The PDK used here is ASAP7 with modified .lib files: the timing, capacitance and power values were changed, while the .lef, .gds and wire RC files are unchanged. All results below are for the modified .lib, and differ from what the original PDK gives.

===== src/rtl/instr_fetch.sv =====
// Instruction fetch stage: owns the PC, reads the combinational instruction ROM and
// holds one IF/ID entry for decode over a valid/ready handshake.
module instr_fetch #(
  parameter logic [31:0] RESET_PC = 32'h0000_0000,
  parameter int          MEM_SIZE = 1024,
  parameter logic [31:0] NOP      = 32'h0000_0013
) (
  input  logic        clk,
  input  logic        rst,
  output logic [31:0] imem_addr,
  input  logic [31:0] imem_instr,
  input  logic        redirect_valid,
  input  logic [31:0] redirect_target,
  output logic        out_valid,
  input  logic        out_ready,
  output logic [31:0] out_pc,
  output logic [31:0] out_instr,
  output logic        out_fault,
  output logic [31:0] fetch_count
);

  typedef enum logic {
    RUN  = 1'b0,
    HALT = 1'b1
  } state_t;

  localparam logic [31:0] LAST_PC = 32'(MEM_SIZE - 4);

  state_t      state;
  logic [31:0] pc;
  logic        fault_now;
  logic        load;
  logic        accept;

  assign imem_addr = pc;
  // Unsigned compare also catches PCs that wrapped past the top of the address space.
  assign fault_now = (pc[1:0] != 2'b00) || (pc > LAST_PC);
  assign accept    = out_valid && out_ready;
  assign load      = (state == RUN) && (!out_valid || out_ready);

  // NOTE: all state below updates with non-blocking assignments so every register
  // samples the pre-edge values of pc/out_valid; blocking here would chain updates.
  always_ff @(posedge clk) begin
    if (rst) begin
      state       <= RUN;
      pc          <= RESET_PC;
      out_valid   <= 1'b0;
      out_pc      <= 32'h0;
      out_instr   <= NOP;
      out_fault   <= 1'b0;
      fetch_count <= 32'h0;
    end else begin
      if (accept) begin
        fetch_count <= fetch_count + 32'd1;
      end

      if (redirect_valid) begin
        // Flush the held entry; the ROM word at the old PC is discarded.
        pc        <= redirect_target;
        out_valid <= 1'b0;
        state     <= RUN;
      end else if (load) begin
        out_pc    <= pc;
        out_valid <= 1'b1;
        if (fault_now) begin
          out_instr <= NOP;
          out_fault <= 1'b1;
          state     <= HALT;
        end else begin
          out_instr <= imem_instr;
          out_fault <= 1'b0;
          pc        <= pc + 32'd4;
        end
      end else if (accept) begin
        // Only reachable in HALT: the faulting entry has been taken by decode.
        out_valid <= 1'b0;
      end
    end
  end

endmodule


===== config.mk =====
export PLATFORM = asap7
export DESIGN_NAME = instr_fetch
export DESIGN_NICKNAME = d
export VERILOG_FILES = /design/src/rtl/instr_fetch.sv
export SDC_FILE = /design/constraint.sdc
export NUM_CORES = 1
export LEC_CHECK = 0
export ABC_AREA = 1
export ABC_CLOCK_PERIOD_IN_PS = 340
export BC_NLDM_LIB_FILES = /design/modified/asap7sc7p5t_AO_RVT_FF_nldm_211120.lib /design/modified/asap7sc7p5t_INVBUF_RVT_FF_nldm_220122.lib /design/modified/asap7sc7p5t_OA_RVT_FF_nldm_211120.lib /design/modified/asap7sc7p5t_SIMPLE_RVT_FF_nldm_211120.lib /design/modified/asap7sc7p5t_SEQ_RVT_FF_nldm_220123.lib
export BUFFER_PORTS_ARGS = -buffer_cell BUFx4_ASAP7_75t_R
export CORE_AREA = 1.2 1.2 14.9 15.1
export CORNER = BC
export CTS_CLUSTER_SIZE = 24
export DETAILED_ROUTE_END_ITERATION = 10
export DIE_AREA = 0 0 16.1 16.3
export PLACE_DENSITY = 0.82
export SYNTH_ARGS = -nofsm -noshare
export SYNTH_HDL_FRONTEND = slang
export SYNTH_SLANG_ARGS = --single-unit

===== constraint.sdc =====
# times in ps, capacitances in fF
create_clock -name clk -period 340 [get_ports clk]
set_input_delay 34 -clock clk [delete_from_list [all_inputs] [get_ports clk]]
set_output_delay 34 -clock clk [all_outputs]
set_load 2 [all_outputs]

===== asap7_excerpts/config.mk =====
# From asap7/config.mk (excerpt)
# The design's config.mk overrides what is set with ?=.
export DONT_USE_CELLS          = *x1p*_ASAP7* *xp*_ASAP7*
export DONT_USE_CELLS          += SDF* ICG*
export IO_PLACER_H             ?= M4
export IO_PLACER_V             ?= M5
export PLACE_DENSITY ?= 0.60
export MIN_ROUTING_LAYER       ?= M2
export MIN_CLK_ROUTING_LAYER   ?= M4
export MAX_ROUTING_LAYER       ?= M7

===== asap7_excerpts/tech.lef =====
# From asap7/lef/asap7_tech_1x_201209.lef (excerpt)
LAYER M2
  TYPE ROUTING ;
  DIRECTION HORIZONTAL ;
  WIDTH 0.018 ;
  PITCH 0.045 0.036 ;
END M2
LAYER M3
  TYPE ROUTING ;
  DIRECTION VERTICAL ;
  PITCH 0.036 ;
  WIDTH 0.018 ;
END M3
LAYER M4
  TYPE ROUTING ;
  DIRECTION HORIZONTAL ;
  PITCH 0.048 ;
  WIDTH 0.024 ;
END M4
LAYER M5
  TYPE ROUTING ;
  DIRECTION VERTICAL ;
  PITCH 0.048 ;
  WIDTH 0.024 ;
END M5
LAYER M6
  TYPE ROUTING ;
  DIRECTION HORIZONTAL ;
  PITCH 0.064 ;
  WIDTH 0.032 ;
END M6
LAYER M7
  TYPE ROUTING ;
  DIRECTION VERTICAL ;
  PITCH 0.064 ;
  WIDTH 0.032 ;
  TYPE ROUTING ;
  DIRECTION VERTICAL ;
END M7
# From asap7/lef/asap7sc7p5t_28_R_1x_220121a.lef (excerpt)
SITE asap7sc7p5t
  CLASS CORE ;
  SIZE 0.054 BY 0.270 ;
END asap7sc7p5t

===== asap7_excerpts/setRC.tcl =====
# From asap7/setRC.tcl (excerpt)
# kohm/um and fF/um, for estimates until the routed wires are extracted.
set_layer_rc -layer M2 -resistance 4.62311E-02 -capacitance 1.84542E-01
set_layer_rc -layer M3 -resistance 3.63251E-02 -capacitance 1.53955E-01
set_layer_rc -layer M4 -resistance 2.03083E-02 -capacitance 1.89434E-01
set_layer_rc -layer M5 -resistance 1.93005E-02 -capacitance 1.71593E-01
set_layer_rc -layer M6 -resistance 1.18619E-02 -capacitance 1.76146E-01
set_layer_rc -layer M7 -resistance 1.25311E-02 -capacitance 1.47030E-01
set_wire_rc -signal -resistance 3.23151E-02 -capacitance 1.73323E-01
set_wire_rc -clock -resistance 5.13971E-02 -capacitance 1.44549E-01

===== asap7_excerpts/modified/cells.lib =====
/* Modified .lib (not the original ASAP7 values) */
/* Excerpt of the modified library that the flow read. Cells: for some kinds of gate, the type with
   the most total area after synthesis of run 1. It also covers part of the worst setup path after
   synthesis of run 1. Delay tables are given for some arcs of that path, cut to the rows and
   columns near its slews and loads. The other tables are samples, cut to their first index points.
   All files have the units and conditions of the first. Everything else is left out. */
/* /design/modified/asap7sc7p5t_AO_RVT_FF_nldm_211120.lib (modified) */
library (asap7sc7p5t_AO_RVT_FF_nldm_211120) {
  delay_model : table_lookup;
  capacitive_load_unit (1,ff);
  leakage_power_unit : "1pW";
  time_unit : "1ps";
  voltage_unit : "1V";
  input_threshold_pct_fall : 50;
  input_threshold_pct_rise : 50;
  nom_voltage : 0.77;
  output_threshold_pct_fall : 50;
  output_threshold_pct_rise : 50;
  slew_lower_threshold_pct_fall : 10;
  slew_lower_threshold_pct_rise : 10;
  slew_upper_threshold_pct_fall : 90;
  slew_upper_threshold_pct_rise : 90;
  lu_table_template (delay_template_7x7_x1) {
    variable_1 : input_net_transition;
    variable_2 : total_output_net_capacitance;
  }
  cell (AOI21x1_ASAP7_75t_R) {
    area : 0.11664;
    leakage_power () {
      value : 109.07;
    }
    pin (Y) {
      direction : output;
      function : "(!A1 * !B) + (!A2 * !B)";
      timing () {
        related_pin : "A1";
        timing_sense : negative_unate;
        timing_type : combinational;
        cell_rise (delay_template_7x7_x1) {
          index_1 ("5, 10, 20");
          index_2 ("0.36, 0.72, 1.44");
          values ( \
            "7.99731, 9.38586, 12.0315", \
            "9.25719, 10.8008, 13.4923", \
            "10.9809, 12.7583, 15.9317" \
          );
        }
      }
    }
    pin (A1) {
      direction : input;
      capacitance : 0.967036;
      rise_capacitance : 0.954158;
      fall_capacitance : 0.967036;
    }
    pin (A2) {
      direction : input;
      capacitance : 0.850021;
      rise_capacitance : 0.849295;
      fall_capacitance : 0.850021;
    }
    pin (B) {
      direction : input;
      capacitance : 0.968464;
      rise_capacitance : 0.968464;
      fall_capacitance : 0.966521;
    }
  }
}
/* /design/modified/asap7sc7p5t_INVBUF_RVT_FF_nldm_220122.lib (modified) */
library (asap7sc7p5t_INVBUF_RVT_FF_nldm_211120) {
  lu_table_template (delay_template_7x7_x1) {
    variable_1 : input_net_transition;
    variable_2 : total_output_net_capacitance;
  }
  power_lut_template (power_template_7x7_x1) {
    variable_1 : input_transition_time;
    variable_2 : total_output_net_capacitance;
  }
  cell (BUFx2_ASAP7_75t_R) {
    area : 0.0729;
    leakage_power () {
      value : 89.588;
    }
    pin (Y) {
      direction : output;
      function : "A";
    }
    pin (A) {
      direction : input;
      capacitance : 0.502027;
      rise_capacitance : 0.502027;
      fall_capacitance : 0.501734;
    }
  }
  cell (BUFx4f_ASAP7_75t_R) {
    area : 0.11664;
    pin (Y) {
      direction : output;
      function : "A";
      timing () {
        related_pin : "A";
        timing_sense : positive_unate;
        timing_type : combinational;
        cell_rise (delay_template_7x7_x1) {
          index_1 ("5, 10, 20, 40");
          index_2 ("5.76, 11.52");
          values ( \
            "19.0779, 24.3877", \
            "21.0223, 26.3712", \
            "24.4595, 29.7848", \
            "29.1394, 34.5829" \
          );
        }
      }
    }
    pin (A) {
      direction : input;
      capacitance : 0.948256;
      rise_capacitance : 0.948256;
      fall_capacitance : 0.947769;
    }
  }
  cell (INVx1_ASAP7_75t_R) {
    area : 0.04374;
    leakage_power () {
      value : 48.5981;
    }
    pin (Y) {
      direction : output;
      function : "!A";
      internal_power () {
        related_pin : "A";
        rise_power (power_template_7x7_x1) {
          index_1 ("5, 10");
          index_2 ("0.72, 1.44, 2.88");
          values ( \
            "0.151431, 0.15596, 0.159676", \
            "0.145802, 0.148527, 0.151286" \
          );
        }
      }
    }
    pin (A) {
      direction : input;
      capacitance : 0.690553;
      rise_capacitance : 0.690515;
      fall_capacitance : 0.690553;
    }
  }
  cell (INVx3_ASAP7_75t_R) {
    area : 0.0729;
    pin (Y) {
      direction : output;
      function : "!A";
      timing () {
        related_pin : "A";
        timing_sense : negative_unate;
        timing_type : combinational;
        cell_rise (delay_template_7x7_x1) {
          index_1 ("10, 20, 40");
          index_2 ("2.88, 5.76");
          values ( \
            "5.28805, 7.26595", \
            "6.91363, 9.50818", \
            "9.24253, 12.7339" \
          );
        }
      }
    }
    pin (A) {
      direction : input;
      capacitance : 1.97904;
      rise_capacitance : 1.97826;
      fall_capacitance : 1.97904;
    }
  }
}
/* /design/modified/asap7sc7p5t_OA_RVT_FF_nldm_211120.lib (modified) */
library (asap7sc7p5t_OA_RVT_FF_nldm_211120) {
  lu_table_template (delay_template_7x7_x1) {
    variable_1 : input_net_transition;
    variable_2 : total_output_net_capacitance;
  }
  power_lut_template (power_template_7x7_x1) {
    variable_1 : input_transition_time;
    variable_2 : total_output_net_capacitance;
  }
  cell (OA21x2_ASAP7_75t_R) {
    area : 0.10206;
    leakage_power () {
      value : 137.336;
    }
    pin (Y) {
      direction : output;
      function : "(A1 * B) + (A2 * B)";
      timing () {
        related_pin : "A2";
        timing_sense : positive_unate;
        timing_type : combinational;
        cell_rise (delay_template_7x7_x1) {
          index_1 ("10, 20");
          index_2 ("1.44, 2.88");
          values ( \
            "13.2741, 15.3053", \
            "15.455, 17.481" \
          );
        }
      }
      internal_power () {
        related_pin : "B";
        when : "(!A1 * A2)";
        rise_power (power_template_7x7_x1) {
          index_1 ("5, 10");
          index_2 ("1.44, 2.88, 5.76");
          values ( \
            "0.24321, 0.254465, 0.267007", \
            "0.236601, 0.24711, 0.260318" \
          );
        }
      }
    }
    pin (A1) {
      direction : input;
      capacitance : 0.612173;
      rise_capacitance : 0.604019;
      fall_capacitance : 0.612173;
    }
    pin (A2) {
      direction : input;
      capacitance : 0.642005;
      rise_capacitance : 0.642005;
      fall_capacitance : 0.641937;
    }
    pin (B) {
      direction : input;
      capacitance : 0.629958;
      rise_capacitance : 0.629958;
      fall_capacitance : 0.622959;
    }
  }
}
/* /design/modified/asap7sc7p5t_SIMPLE_RVT_FF_nldm_211120.lib (modified) */
library (asap7sc7p5t_SIMPLE_RVT_FF_nldm_250407) {
  lu_table_template (delay_template_7x7) {
    variable_1 : input_net_transition;
    variable_2 : total_output_net_capacitance;
  }
  cell (AND2x2_ASAP7_75t_R) {
    area : 0.08748;
    cell_leakage_power : 72.1977;
    leakage_power () {
      value : 72.1977;
    }
    pin (Y) {
      direction : output;
      function : "(A * B)";
      timing () {
        related_pin : "A";
        timing_sense : positive_unate;
        timing_type : combinational;
        cell_rise (delay_template_7x7) {
          index_1 ("5, 10");
          index_2 ("1.44, 2.88");
          values ( \
            "19.3509, 22.6644", \
            "20.6426, 23.9529" \
          );
        }
      }
    }
    pin (A) {
      direction : input;
      capacitance : 0.599459;
      rise_capacitance : 0.599459;
      fall_capacitance : 0.58749;
    }
    pin (B) {
      direction : input;
      capacitance : 0.611632;
      rise_capacitance : 0.610707;
      fall_capacitance : 0.611632;
    }
  }
  cell (NAND2x1_ASAP7_75t_R) {
    area : 0.08748;
    cell_leakage_power : 60.6089;
    leakage_power () {
      value : 60.6089;
    }
    pin (Y) {
      direction : output;
      function : "(!A) + (!B)";
    }
    pin (A) {
      direction : input;
      capacitance : 0.863184;
      rise_capacitance : 0.863184;
      fall_capacitance : 0.836248;
    }
    pin (B) {
      direction : input;
      capacitance : 0.86444;
      rise_capacitance : 0.863152;
      fall_capacitance : 0.86444;
    }
  }
  cell (NAND2x2_ASAP7_75t_R) {
    area : 0.1458;
    pin (Y) {
      direction : output;
      function : "(!A) + (!B)";
      timing () {
        related_pin : "A";
        timing_sense : negative_unate;
        timing_type : combinational;
        cell_fall (delay_template_7x7) {
          index_1 ("5, 10, 20, 40");
          index_2 ("1.44, 2.88, 5.76");
          values ( \
            "7.67468, 9.73356, 13.7514", \
            "8.80196, 11.0938, 15.1779", \
            "10.2748, 12.921, 17.5719", \
            "12.0288, 15.4016, 20.9894" \
          );
        }
      }
      timing () {
        related_pin : "B";
        timing_sense : negative_unate;
        timing_type : combinational;
        cell_rise (delay_template_7x7) {
          index_1 ("10, 20, 40");
          index_2 ("5.76, 11.52");
          values ( \
            "19.11, 29.6994", \
            "23.6885, 34.3128", \
            "31.2097, 43.6621" \
          );
        }
      }
    }
    pin (A) {
      direction : input;
      capacitance : 1.67927;
      rise_capacitance : 1.67927;
      fall_capacitance : 1.62895;
    }
    pin (B) {
      direction : input;
      capacitance : 1.77741;
      rise_capacitance : 1.77436;
      fall_capacitance : 1.77741;
    }
  }
  cell (NOR2x1_ASAP7_75t_R) {
    area : 0.08748;
    cell_leakage_power : 31.1936;
    leakage_power () {
      value : 31.1936;
    }
    pin (Y) {
      direction : output;
      function : "(!A * !B)";
    }
    pin (A) {
      direction : input;
      capacitance : 0.849763;
      rise_capacitance : 0.821145;
      fall_capacitance : 0.849763;
    }
    pin (B) {
      direction : input;
      capacitance : 0.861268;
      rise_capacitance : 0.861268;
      fall_capacitance : 0.859739;
    }
  }
  cell (NOR2x2_ASAP7_75t_R) {
    area : 0.1458;
    pin (Y) {
      direction : output;
      function : "(!A * !B)";
      timing () {
        related_pin : "B";
        timing_sense : negative_unate;
        timing_type : combinational;
        cell_fall (delay_template_7x7) {
          index_1 ("10, 20, 40");
          index_2 ("1.44, 2.88, 5.76, 11.52");
          values ( \
            "7.8557, 10.0135, 13.8559, 21.3041", \
            "9.73914, 12.5928, 17.164, 24.7201", \
            "12.2591, 15.9686, 21.9449, 31.3087" \
          );
        }
      }
    }
    pin (A) {
      direction : input;
      capacitance : 1.64448;
      rise_capacitance : 1.59025;
      fall_capacitance : 1.64448;
    }
    pin (B) {
      direction : input;
      capacitance : 1.73673;
      rise_capacitance : 1.73673;
      fall_capacitance : 1.73344;
    }
  }
  cell (OR5x1_ASAP7_75t_R) {
    area : 0.11664;
    cell_leakage_power : 63.5269;
    leakage_power () {
      value : 63.5269;
    }
    pin (Y) {
      direction : output;
      function : "(A) + (B) + (C) + (D) + (E)";
      timing () {
        related_pin : "A";
        timing_sense : positive_unate;
        timing_type : combinational;
        cell_rise (delay_template_7x7) {
          index_1 ("5, 10");
          index_2 ("0.72, 1.44");
          values ( \
            "8.8645, 10.4483", \
            "9.98777, 11.5713" \
          );
        }
      }
    }
    pin (A) {
      direction : input;
      capacitance : 0.652441;
      rise_capacitance : 0.652441;
      fall_capacitance : 0.650251;
    }
    pin (B) {
      direction : input;
      capacitance : 0.60085;
      rise_capacitance : 0.587747;
      fall_capacitance : 0.60085;
    }
    pin (C) {
      direction : input;
      capacitance : 0.598545;
      rise_capacitance : 0.584806;
      fall_capacitance : 0.598545;
    }
    pin (D) {
      direction : input;
      capacitance : 0.599012;
      rise_capacitance : 0.584206;
      fall_capacitance : 0.599012;
    }
    pin (E) {
      direction : input;
      capacitance : 0.645896;
      rise_capacitance : 0.630147;
      fall_capacitance : 0.645896;
    }
  }
  cell (XOR2x2_ASAP7_75t_R) {
    area : 0.16038;
    cell_leakage_power : 138.794;
    leakage_power () {
      value : 138.794;
    }
    pin (Y) {
      direction : output;
      function : "(A * !B) + (!A * B)";
      timing () {
        related_pin : "A";
        timing_sense : non_unate;
        timing_type : combinational;
        cell_rise (delay_template_7x7) {
          index_1 ("5, 10");
          index_2 ("1.44, 2.88");
          values ( \
            "27.2262, 30.2733", \
            "28.9557, 32.0076" \
          );
        }
      }
    }
    pin (A) {
      direction : input;
      capacitance : 1.05558;
      rise_capacitance : 0.973842;
      fall_capacitance : 1.05558;
    }
    pin (B) {
      direction : input;
      capacitance : 1.14664;
      rise_capacitance : 1.14664;
      fall_capacitance : 1.13971;
    }
  }
}
/* /design/modified/asap7sc7p5t_SEQ_RVT_FF_nldm_220123.lib (modified) */
library (asap7sc7p5t_SEQ_RVT_FF_nldm_220123) {
  lu_table_template (delay_template_7x7) {
    variable_1 : input_net_transition;
    variable_2 : total_output_net_capacitance;
  }
  power_lut_template (passive_power_template_7x1) {
    variable_1 : input_transition_time;
  }
  cell (DFFHQNx1_ASAP7_75t_R) {
    area : 0.2916;
    leakage_power () {
      value : 206.456;
    }
    pin (QN) {
      direction : output;
      function : "IQN";
      timing () {
        related_pin : "CLK";
        timing_sense : non_unate;
        timing_type : rising_edge;
        cell_fall (delay_template_7x7) {
          index_1 ("5, 10, 20");
          index_2 ("1.44, 2.88");
          values ( \
            "30.4207, 35.3307", \
            "31.7195, 36.6307", \
            "34.0281, 38.9342" \
          );
        }
      }
    }
    pin (CLK) {
      direction : input;
      capacitance : 0.568991;
      rise_capacitance : 0.564019;
      fall_capacitance : 0.568991;
      internal_power () {
        when : "(!D * !QN)";
        fall_power (passive_power_template_7x1) {
          index_1 ("5, 10");
          values ( \
            "0.693441, 0.687844" \
          );
        }
      }
    }
    pin (D) {
      direction : input;
      capacitance : 0.677272;
      rise_capacitance : 0.677272;
      fall_capacitance : 0.674989;
    }
    ff (IQN,IQNN) {
      clocked_on : "CLK";
      next_state : "!D";
    }
  }
}

(results with the modified .lib)
Word-level counts from Yosys, hierarchy flattened
Index checks and enable logic that the tools add are counted.
{"block": "totals", "elab_cells": 32, "register_bits": 131, "input_bits": 68}
{"block": "op_classes", "reduce_logical": 12, "n_eq_ne": 1, "addsub": 2, "n_mux": 7, "magnitude_cmp": 1, "bitwise": 2}
{"op": "$mux W32", "n": 4}
{"op": "$add A32 B1 Y32 const B", "n": 1}
{"op": "$add A32 B3 Y32 const B", "n": 1}
{"op": "$gt A32 B10 Y1 const B", "n": 1}
{"op": "$reduce_and A2 Y1", "n": 3}
{"op": "$reduce_bool A2 Y1", "n": 3}
{"op": "$mux W1", "n": 3}
{"op": "$logic_and A1 B1 Y1", "n": 2}
{"op": "$logic_or A1 B1 Y1", "n": 2}
{"op": "$ne A2 B2 Y1 const B", "n": 1}
{"op": "$not A1 Y1", "n": 2}
{"op": "$reduce_or A2 Y1", "n": 1}
{"op": "$logic_not A1 Y1", "n": 1}

Longest topological paths before layout
Gate-level depths: netlist of run 1.
{"block": "depth", "depth_word": 5, "depth_mapped": 9, "depth_no_buf": 9}

Worst setup path after synthesis of run 1
Ideal clock, no wire load.
{"block": "synth_timing", "kind": "reg-to-reg", "from": "register out_valid", "to": "register out_pc[11]", "t_arrival_ps": 164.6, "path_buffers": 2, "slack_ps": 162.7, "path_stages_with_launch": 9, "cell_sequence": "DFFHQNx1 -> INVx3 -> NAND2x2 -> NAND2x2 -> NOR2x2 -> INVx2 -> BUFx6f -> BUFx4f -> OA21x2"}
{"block": "synth_between", "elab_chain_cells": 4}
{"element": "start: declaration", "line": "14", "rtl": "output logic out_valid,"}
{"element": "start signal: assignment", "line": "47", "rtl": "out_valid <= 1'b0;"}
{"element": "start signal: assignment", "line": "60", "rtl": "out_valid <= 1'b0;"}
{"element": "start signal: assignment", "line": "64", "rtl": "out_valid <= 1'b1;"}
{"element": "$logic_not A1 Y1", "line": "39", "rtl": "assign load = (state == RUN) && (!out_valid || out_ready);"}
{"element": "$logic_or A1 B1 Y1", "line": "39"}
{"element": "$logic_and A1 B1 Y1", "line": "39"}
{"element": "$reduce_and A2 Y1 (no source line)"}
{"element": "end signal: assignment", "line": "63", "rtl": "out_pc <= pc;"}
{"element": "end: declaration", "line": "16", "rtl": "output logic [31:0] out_pc,"}
No other way between the ends.
A chain may end at the register's enable or synchronous reset.

Worst setup path after layout of run 1
{"block": "layout_timing", "from": "register out_valid", "to": "register out_instr[20]"}
{"block": "layout_between", "elab_chain_cells": 4}
{"element": "$logic_not A1 Y1", "line": "39"}
{"element": "$logic_or A1 B1 Y1", "line": "39"}
{"element": "$logic_and A1 B1 Y1", "line": "39"}
{"element": "$reduce_and A2 Y1 (no source line)"}
{"element": "end signal: assignment", "line": "70", "rtl": "out_instr <= imem_instr;"}
{"element": "end: declaration", "line": "17", "rtl": "output logic [31:0] out_instr,"}
No other way between the ends.

Use of the excerpt's cells after synthesis of run 1
{"cell": "DFFHQNx1", "n": 131, "total_area_um2": 38.200}
{"cell": "OA21x2", "n": 89, "total_area_um2": 9.083}
{"cell": "INVx1", "n": 200, "total_area_um2": 8.748}
{"cell": "NAND2x1", "n": 81, "total_area_um2": 7.086}
{"cell": "NOR2x1", "n": 62, "total_area_um2": 5.424}
{"cell": "AOI21x1", "n": 44, "total_area_um2": 5.132}
{"cell": "OR5x1", "n": 34, "total_area_um2": 3.966}
{"cell": "BUFx2", "n": 39, "total_area_um2": 2.843}
{"cell": "AND2x2", "n": 18, "total_area_um2": 1.575}
{"cell": "BUFx4f", "n": 7, "total_area_um2": 0.816}
{"cell": "NAND2x2", "n": 3, "total_area_um2": 0.437}
{"cell": "XOR2x2", "n": 2, "total_area_um2": 0.321}
{"cell": "NOR2x2", "n": 1, "total_area_um2": 0.146}
{"cell": "INVx3", "n": 1, "total_area_um2": 0.073}
{"cell": "other types (14)", "n": 158, "total_area_um2": 17.219}
{"cell": "all cells", "n": 870, "total_area_um2": 101.069}

Worst setup path after synthesis of run 1, arc by arc
Ideal clock, no wire load.
{"block": "synth_path_start", "kind": "reg-to-reg", "launch_clk_at_ps": 0.0}
{"cell": "DFFHQNx1", "pins": "CLK->QN", "edge_in_out": "rise->fall", "input_slew_ps": 0.0, "fanout": 2, "load_fF": 2.83, "arc_delay_ps": 33.9, "t_out_ps": 33.9}
{"cell": "INVx3", "pins": "A->Y", "edge_in_out": "fall->rise", "input_slew_ps": 20.8, "fanout": 3, "load_fF": 5.45, "arc_delay_ps": 9.4, "t_out_ps": 43.2}
{"cell": "NAND2x2", "pins": "A->Y", "edge_in_out": "rise->fall", "input_slew_ps": 11.6, "fanout": 2, "load_fF": 2.25, "arc_delay_ps": 10.4, "t_out_ps": 53.6}
{"cell": "NAND2x2", "pins": "B->Y", "edge_in_out": "fall->rise", "input_slew_ps": 13.1, "fanout": 8, "load_fF": 6.97, "arc_delay_ps": 22.7, "t_out_ps": 76.3}
{"cell": "NOR2x2", "pins": "B->Y", "edge_in_out": "rise->fall", "input_slew_ps": 37.4, "fanout": 4, "load_fF": 3.49, "arc_delay_ps": 16.8, "t_out_ps": 93.1}
{"cell": "INVx2", "pins": "A->Y", "edge_in_out": "fall->rise", "input_slew_ps": 19.3, "fanout": 7, "load_fF": 7.04, "arc_delay_ps": 12.6, "t_out_ps": 105.7}
{"cell": "BUFx6f", "pins": "A->Y", "edge_in_out": "rise->rise", "input_slew_ps": 17.8, "fanout": 10, "load_fF": 7.12, "arc_delay_ps": 22.3, "t_out_ps": 128.0}
{"cell": "BUFx4f", "pins": "A->Y", "edge_in_out": "rise->rise", "input_slew_ps": 14.0, "fanout": 10, "load_fF": 6.42, "arc_delay_ps": 23.0, "t_out_ps": 151.0}
{"cell": "OA21x2", "pins": "A2->Y", "edge_in_out": "rise->rise", "input_slew_ps": 16.7, "fanout": 1, "load_fF": 0.68, "arc_delay_ps": 13.7, "t_out_ps": 164.6}
{"block": "synth_capture", "t_arrival_ps": 164.6, "t_required_ps": 327.3, "slack_ps": 162.7}

(results with the modified .lib)
==> run summary, run 1 <==
Outcome: finished, final reports clean
Boundary pin count: 198
Power Dens Cells: 13,060 nW/um2
Vias in the first global route: 7,729
DR iter-0 viols: 239
Htree depth: 4
Register area: 38.20 um2
RSZ-0062 raised after global routing: false
# DRC: 0
Routed length on M2: 909 um
Gr ovfl total: 0
Setup Crit Path Kind: register to register
Worst-Skew Late Latency: 78 ps
Clock transition at path regs: 15 ps
Chip width: 16.10 um
Core ar.: 183.7 um2
Post-Synthesis Cells: 870
TritonCTS Buffers: 17
Cell taking the most area after synthesis: DFFHQNx1
IO buf count: 197
Worst Hold Class: input pin to register
Ys async rst share: 0
Max Clock Skew: 4.864 ps
Largest net degree at the start of global routing: 45
DIE AREA: 262.4 um2
Most used flip-flop cell after synthesis: DFFHQNx1
Yosys reg bits: 131
Mapped Avg Cell Area: 0.1162 um2
Worst VDD drop: 5.826 mV
Final hold violation count: 0
Leak Pwr: 94.44 nW
Final Max Tran Viols: 0
Dominant cells by area after synthesis: DFFHQNx1 (38%), OA21x2 (9.0%), INVx1 (8.7%)
N_diodes: 0
Slew @ Worst Pin: 165.3 ps
Die Y: 16.30 um
Gr usage total: 0.1083
Most common cell in the synthesized netlist: INVx1
Row count: 50
Max-cap check violation count: 0
Final nets: 1,176
Worst setup EP type: register
CTS tree: built
Max FO, Critical Path: 42
Distinct cell type count after synthesis: 28
Top Metal Used: M5
Warnings from Yosys: 1
Hold WS: 3.906 ps
Slew margin rel.: 0.4834
Post-synthesis sequential area ratio: 0.3780
Setup TNS: 0 ps
Initial core utilization: 0.5502
Mapped Nets: 938
Multi-input logic area: 49.02 um2
TritonRoute pass-1 iters: 4
Shortest period the worst path allows: 236.1 ps
Final setup vio count: 0
Via density per instance: 6.631
Fillcell total: 948
TritonCTS Sinks: 131
Worst EP required: 404 ps
Area growth, synth to finish: 29.30%
CTS root buffer: BUFx4
Yosys top cell area share: 0.3780
Post-CTS resize count: 0
Final ANT Viol Nets: 0
RePlAce Congestion: 0.5692
Share of cells above drive strength 1: 0.4077
Element type at the critical path start: register
DR vias: 8,097
Detailed Route WL: 2313 um
M4 wire length: 288 um
Post-detail-place hpwl: 1663 um
Avg WL per Cell: 1.894 um
M3 WL: 1011 um
Part of the cycle the worst path needs: 0.6944
Arrival @ worst endpoint: 301 ps
Clock Tree Buf Depth: 2
Top post-synthesis cells by count: INVx1 (200), DFFHQNx1 (131), OA21x2 (89)
First-pass GRT wire length: 3731 um
Fmax: 4236 MHz
Syn Std Cell Area: 101.1 um2
==> metal layers <==
layer / vias to the layer above / track usage
M7: - / 0
M6: 0 / 0
M5: 0 / 0.03668
M4: 116 / 0.04859
M3: 536 / 0.1957
M2: 4199 / 0.2516
M1: 3246 / -
==> worst max-delay path: stages (launching register included) <==
cell and delay (ps):
DFFHQNx1 38, INVx3 8, NAND2x2 15, NAND2x2 21, NOR2x2 13, INVx2 34, BUFx6f 47, OR5x1 25
AOI21x1 12
==> report_power, final <==
group	total (mW)	switching [mW]	leakage [nW]	internal [mW]
sequential	0.593	0.0146	29.2	0.578
clock	0.817	0.253	5.37	0.564
combinational	0.296	0.124	59.9	0.172
==> sequential cells by signal (all words and copies together) (netlist names) <==
signal / cells
out_pc: 32
out_instr: 32
out_fault: 1
fetch_count: 32
out_valid: 1
imem_addr: 32
state: 1
==> cells by family after synthesis <==
| logic type | Yosys count | share of synthesized area |
|---|---|---|
| buffers and inverters | 259 | 0.1370 |
| AOI/OAI and AO/OA | 203 | 0.2191 |
| DFF | 131 | 0.3780 |
| xor gates and xnor gates | 2 | 0.003174 |
| and+or+nand+nor | 275 | 0.2627 |
==> path summary, 6_finish.rpt <==
path                           start       endpoint  slack [ps]  cells after the start
setup reg to reg           out_valid  out_instr[20]         104                      8
hold reg to reg            out_pc[1]      out_pc[1]          37                      2
setup / recovery           out_valid  out_instr[20]         104                      8
hold / removal    redirect_target[4]   imem_addr[4]           4                      7
==> timing repair <==
item	CTS	global route
hold buffers	69	1
endpoints found under the hold margin	62	1
setup buffers	0	0
==> layout make-up <==
class                   instances  share of cell area
clock inverters                 8            0.004797
multi-input cells             480              0.3751
inverters                     202             0.06806
well taps                     100             0.02231
flip-flops and latches        131              0.2923
repair buffers                276              0.2007
clock buffers                  24             0.03671
==> stage by stage <==
stage               cell area, um2    util  instances  total power [mW]  worst slack [ps]
finish                       130.7  0.7113       1221             1.706             103.9
global route                 130.7  0.7113       1221             1.744             96.68
CTS                          130.6  0.7110       1220             1.711             106.8
detailed placement           120.2  0.6540       1119            0.8835             95.84
global placement             120.2  0.6540       1119            0.8823             98.32
floorplan                    101.1       -        870            0.7910             162.7
==> layout by cell type, fill, tap and decap left out, drive strengths merged <==
master / count
INV: 210
NAND3: 1
AOI21: 44
AOI211: 1
AND2: 18
OR2: 23
OAI21: 45
OR4: 37
AOI221: 1
OR3: 3
AND3: 3
BUF: 300
OR5: 34
OA21: 89
AO21: 13
NOR3: 9
OA211: 10
NAND2: 84
DFFHQN: 131
NOR2: 63
XOR2: 2
Note: power is estimated with default switching activity, not from simulation.
==> run 2: changes to the inputs <==
Settings changed: ABC_CLOCK_PERIOD_IN_PS 340 to 240.
Clock period 340 ps to 240 ps, I/O delays scaled along.
(results with the modified .lib)
==> run summary, run 2 (synthesized netlist as in run 1, its figures left out) <==
Part of the cycle the worst path needs: 0.8554 (+0.1610)
Critical-path cell list: INVx3 > NAND2x2 > NAND2x2 > BUFx3 > OAI21x1 > BUFx6f > INVx1 > OAI21x1 > BUFx2 > NOR2x1
Gr ovfl total: 0 (unchanged)
Clock Tree Buf Depth: 2 (unchanged)
Max-cap check violation count: 0 (unchanged)
Hold_sp: redirect_target[25]
TritonCTS Buffers: 17 (unchanged)
Crit path buf inv count: 5 (+2)
Boundary pin count: 198 (unchanged)
Final nets: 1,244 (+5.8%)
Max FO, Critical Path: 25 (-40%)
Outcome: finished, final reports clean
Commonest non-fill, non-tap cells in the layout: INVx1 (199), BUFx4 (198), DFFHQNx1 (131)
Register area: 38.20 um2 (unchanged)
Element type at the critical path start: register
Post-CTS resize count: 0 (unchanged)
Share of cells above drive strength 1: 0.4415 (+0.03388)
Core ar.: 183.7 um2 (unchanged)
Final setup vio count: 0 (unchanged)
N_diodes: 0 (unchanged)
Row count: 50 (unchanged)
Gr usage total: 0.1142 (+0.005946)
Clk pwr share: 0.464 (-0.015)
Setup TNS: 0 ps (unchanged)
CTS tree: built
Power Dens Cells: 17,830 nW/um2 (+37%)
Leak Pwr: 97.96 nW (+3.7%)
Htree depth: 4 (unchanged)
Area growth, synth to finish: 34.43%
RSZ-0062 raised after global routing: false
Worst-Skew Late Latency: 79 ps (about the same)
Post-CTS Setup Repair Bufs: 0 (unchanged)
Setup Crit Path Kind: register to register
Slew margin rel.: 0.5762 (+0.09272)
Avg WL per Cell: 1.926 um (+1.6%)
Arrival @ worst endpoint: 273 ps (-27 ps)
# DRC: 0 (unchanged)
Slew @ Worst Pin: 135.6 ps (-29.67 ps)
CP startpoint: out_valid
Worst VDD drop: 7.780 mV (+34%)
Crit-path max cell delay: 38 ps (-9 ps)
Hold Path Depth: 4 (-3)
Crit-path leading delay family: buffers and inverters
Final ANT Viol Nets: 0 (unchanged)
Worst EP required: 308 ps (-96 ps)
Via density per instance: 6.558 (-1.1%)
Psw: 0.5684 mW (+45%)
Final hold violation count: 0 (unchanged)
Initial core utilization: 0.5502 (unchanged)
Sequential share of power: 0.347 (about the same)
DR vias: 8,453 (+4.4%)
First-pass GRT wire length: 3902 um (+4.6%)
RePlAce Congestion: 0.5799 (+1.9%)
Critical-path top delay cell: DFFHQNx1
Cts hold-fix bufs: 127 (+84%)
Post-detail-place hpwl: 1685 um (+1.4%)
Worst Hold Class: input pin to register
Clock transition at path regs: 15 ps (about the same)
DIE AREA: 262.4 um2 (unchanged)
Cells on worst reg2reg path: 10 (+2)
Chip width: 16.10 um (unchanged)
Worst setup EP type: register
Fillcell total: 893 (-5.8%)
Sw Share: 0.2346 (+0.004843)
Vias in the first global route: 8,027 (+3.9%)
Shortest period the worst path allows: 205.3 ps (-30.81 ps)
Internal power: 1.854 mW (+41%)
Final Max Tran Viols: 0 (unchanged)
Commonest non-fill, non-tap cell in the layout: INVx1
Core Util, Final: 0.7396 (+0.02825)
Detailed Route WL: 2482 um (+7.3%)
Largest net degree at the start of global routing: 42 (-6.7%)
CTS root buffer: BUFx4
IO buf count: 197 (unchanged)
Die Y: 16.30 um (unchanged)
TritonRoute pass-1 iters: 4 (unchanged)
Gate power share: 0.190 (+0.016)
Max Clock Skew: 5.105 ps (+0.2405 ps)
Multi-input logic area: 49.02 um2 (unchanged)
Worst path depth: 10 (+2)
Fmax: 4871 MHz (+15%)
DR iter-0 viols: 170 (-29%)
TritonCTS Sinks: 131 (unchanged)
Reg2Reg Launch Point: out_valid
## run 2: cell count changes in the layout (fill, tap and decap cells not counted), sizes merged
cell and change:
BUF +69, INV -1
## run 2: power groups by stage
stage               clock, mW  sequential (mW)  combinational (mW)
floorplan                   0            0.863               0.258
CTS                      1.13            0.840               0.455
global placement            0            0.866               0.394
detailed placement          0            0.866               0.396
global route             1.16            0.841               0.475
finish                   1.12            0.840               0.459
## run 2: per-layer routing
layer / global-route usage / vias up / routed length [um]
M1: - / 3382 / -
M2: 0.2554 / 4366 / 904
M3: 0.2218 / 593 / 1154
M4: 0.04667 / 112 / 320
M5: 0.03466 / 0 / 102
M6: 0 / 0 / 0
M7: 0 / - / 0
## run 2: layout make-up
type                            count  share of cell area
Clock buffer                       25             0.03423
Clock inverter                      7            0.004292
Inverter                          202             0.06546
Multi-Input combinational cell    480              0.3608
Sequential cell                   131              0.2811
Tap cell                          100             0.02146
Timing Repair Buffer              344              0.2326
## run 2: per-stage QoR
stage / worst slack [ps] / power [mW] / instance area [um2] / instances / hold slack, ps
after CTS: 41.13 / 2.424 / 135.7 / 1287 / 0.1706
after detailed placement: 34.59 / 1.262 / 121.2 / 1128 / 36.73
after floorplan: 62.70 / 1.121 / 101.1 / 870 / 27.66
after global placement: 37.20 / 1.260 / 121.2 / 1128 / 36.88
after global routing: 27.79 / 2.473 / 135.9 / 1289 / 0.7164
final: 34.71 / 2.423 / 135.9 / 1289 / 3.630
## run 2: tightest hold or removal path, stage by stage
cell	delay, ps
BUFx2	14
BUFx4	22
AND2x2	18
OA21x2	13
## run 2: worst paths after layout
path              endpoint  slack, ps
max reg2reg   imem_addr[9]         35
min          imem_addr[25]          4
max           imem_addr[9]         35
min reg2reg      out_pc[1]         38
==> run 3: changes to the inputs <==
Settings changed: CORE_AREA 1.2 1.2 14.9 15.1 to 1.2 1.2 14.3 15.8, CTS_CLUSTER_DIAMETER set to 30, DIE_AREA 0 0 16.1 16.3 to 0 0 15.5 17, PLACE_DENSITY 0.82 to 0.91.
(results with the modified .lib)
==> run summary, run 3 (synthesized netlist as in run 1, its figures left out) <==
TritonRoute pass-1 iters: 4 (unchanged)
Max Clock Skew: 5.243 ps (+0.1381 ps)
Worst setup EP type: register
N_diodes: 0 (unchanged)
RSZ-0062 raised after global routing: false
Vias in the first global route: 8,265 (+3.0%)
Detailed Route WL: 2498 um (+0.64%)
DIE AREA: 263.5 um2 (+0.41%)
Slew margin rel.: 0.6539 (+0.07774)
Leak Pwr: 98.70 nW (+0.75%)
Gr usage total: 0.1158 (+0.001591)
CTS root buffer: BUFx4
Post-CTS resize count: 0 (unchanged)
CTS tree: built
DR iter-0 viols: 186 (+9.4%)
Max-cap check violation count: 0 (unchanged)
Via density per instance: 6.589 (+0.48%)
Largest net degree at the start of global routing: 34 (-19%)
Worst EP required: 305 ps (-3 ps)
Setup Crit Path Kind: register to register
Final setup margin: 27.55 ps (-7.156 ps)
Slew @ Worst Pin: 110.8 ps (-24.88 ps)
Arrival @ worst endpoint: 278 ps (+5 ps)
Outcome: finished, final reports clean
Final ANT Viol Nets: 0 (unchanged)
Row count: 53 (+6.0%)
Initial core utilization: 0.5427 (-0.007450)
RePlAce Congestion: 0.5804 (about the same)
Part of the cycle the worst path needs: 0.8852 (+0.02982)
Shortest period the worst path allows: 212.4 ps (+7.156 ps)
CP startpoint: out_valid
Worst Hold Class: input pin to register
Chip width: 15.50 um (-3.7%)
Final setup vio count: 0 (unchanged)
Reg2Reg Launch Point: out_valid
TritonCTS Sinks: 131 (unchanged)
Final Max Tran Viols: 0 (unchanged)
Final nets: 1,247 (+0.24%)
Cts hold-fix bufs: 133 (+4.7%)
TritonCTS Buffers: 17 (unchanged)
Fmax: 4707 MHz (-3.4%)
Final hold violation count: 0 (unchanged)
Clock Tree Buf Depth: 2 (unchanged)
Fillcell total: 805 (-9.9%)
Pre-CTS WS: 29.12 ps (-5.471 ps)
# DRC: 0 (unchanged)
Worst VDD drop: 9.756 mV (+25%)
Htree depth: 4 (unchanged)
Boundary pin count: 198 (unchanged)
Element type at the critical path start: register
Avg WL per Cell: 1.924 um (about the same)
Share of cells above drive strength 1: 0.4430 (+0.001406)
Worst-Skew Late Latency: 80 ps (about the same)
IO buf count: 197 (unchanged)
DR vias: 8,553 (+1.2%)
First-pass GRT wire length: 3985 um (+2.1%)
Area growth, synth to finish: 35.55%
Commonest non-fill, non-tap cell in the layout: INVx1
Gr ovfl total: 0 (unchanged)
Commonest non-fill, non-tap cells in the layout: INVx1 (199), BUFx4 (198), BUFx2 (134)
Setup TNS: 0 ps (unchanged)
Core ar.: 186.2 um2 (+1.4%)
Clock transition at path regs: 18 ps (+3 ps)
Die Y: 17 um (+4.3%)
Post-detail-place hpwl: 1710 um (+1.5%)
Post-CTS Setup Repair Bufs: 0 (unchanged)
Hold_sp: redirect_target[23]
Max FO, Critical Path: 31 (+24%)
Power Dens Cells: 18,150 nW/um2 (+1.8%)
==> run 3: cell count changes in the layout (fill, tap and decap cells not counted) <==
cell	delta
BUFx6f	-7
BUFx24	+1
INVx8	+2
INVx5	-1
CKINVDCx6p67	+2
INVx6	+5
INVx3	-3
BUFx3	-1
BUFx2	+5
==> run 3: power by group <==
group	internal (mW)	total, mW	switching (mW)
clock	0.765	1.19	0.428
sequential	0.817	0.839	0.0217
combinational	0.272	0.456	0.184
==> run 3: final cells by class <==
type,instances,area [um2],share of cell area
Multi-Input combinational cell,480,49.02,0.3578
Sequential cell,131,38.20,0.2788
Timing Repair Buffer,347,31.62,0.2308
Inverter,202,8.894,0.06492
Clock buffer,20,4.330,0.03161
Tap cell,106,3.091,0.02256
Clock inverter,12,1.837,0.01341
==> run 3: critical path, cell delays in order, from the launching register on <==
cell      delay, ps
DFFHQNx1         39
INVx3             7
NAND2x2          15
NAND2x2          13
NOR2x2           22
INVx2            17
BUFx6f           35
OR5x1            26
AOI21x1          12
==> run 3: metal layers <==
metal / routed length (um) / global-route usage / vias up / share of wire
M3: 1315 / 0.2591 / 546 / 0.53
M2: 832 / 0.2272 / 4475 / 0.33
M5: 117 / 0.03585 / 0 / 0.047
M1: - / - / 3388 / -
M4: 233 / 0.03766 / 144 / 0.093
M7: 0 / 0 / - / 0
M6: 0 / 0 / 0 / 0
==> run 3: worst paths after layout <==
check | end | cells past startpoint | slack (ps)
min reg2reg | out_pc[0] | 2 | 37
max reg2reg | out_instr[5] | 8 | 28
min | imem_addr[23] | 4 | 4
max | out_instr[5] | 8 | 28
==> run 3: per-stage QoR <==
step	cells	cell area (um2)	util	hold slack, ps	total power [mW]
2_1_floorplan	870	101.1	-	27.66	1.121
3_3_place_gp	1132	121.1	0.6500	36.92	1.256
6_report	1298	137.0	0.7356	3.528	2.487
5_1_grt	1298	137.0	0.7356	0.2599	2.538
4_1_cts	1297	136.9	0.7352	1.380	2.492
3_5_place_dp	1132	121.1	0.6500	36.82	1.259
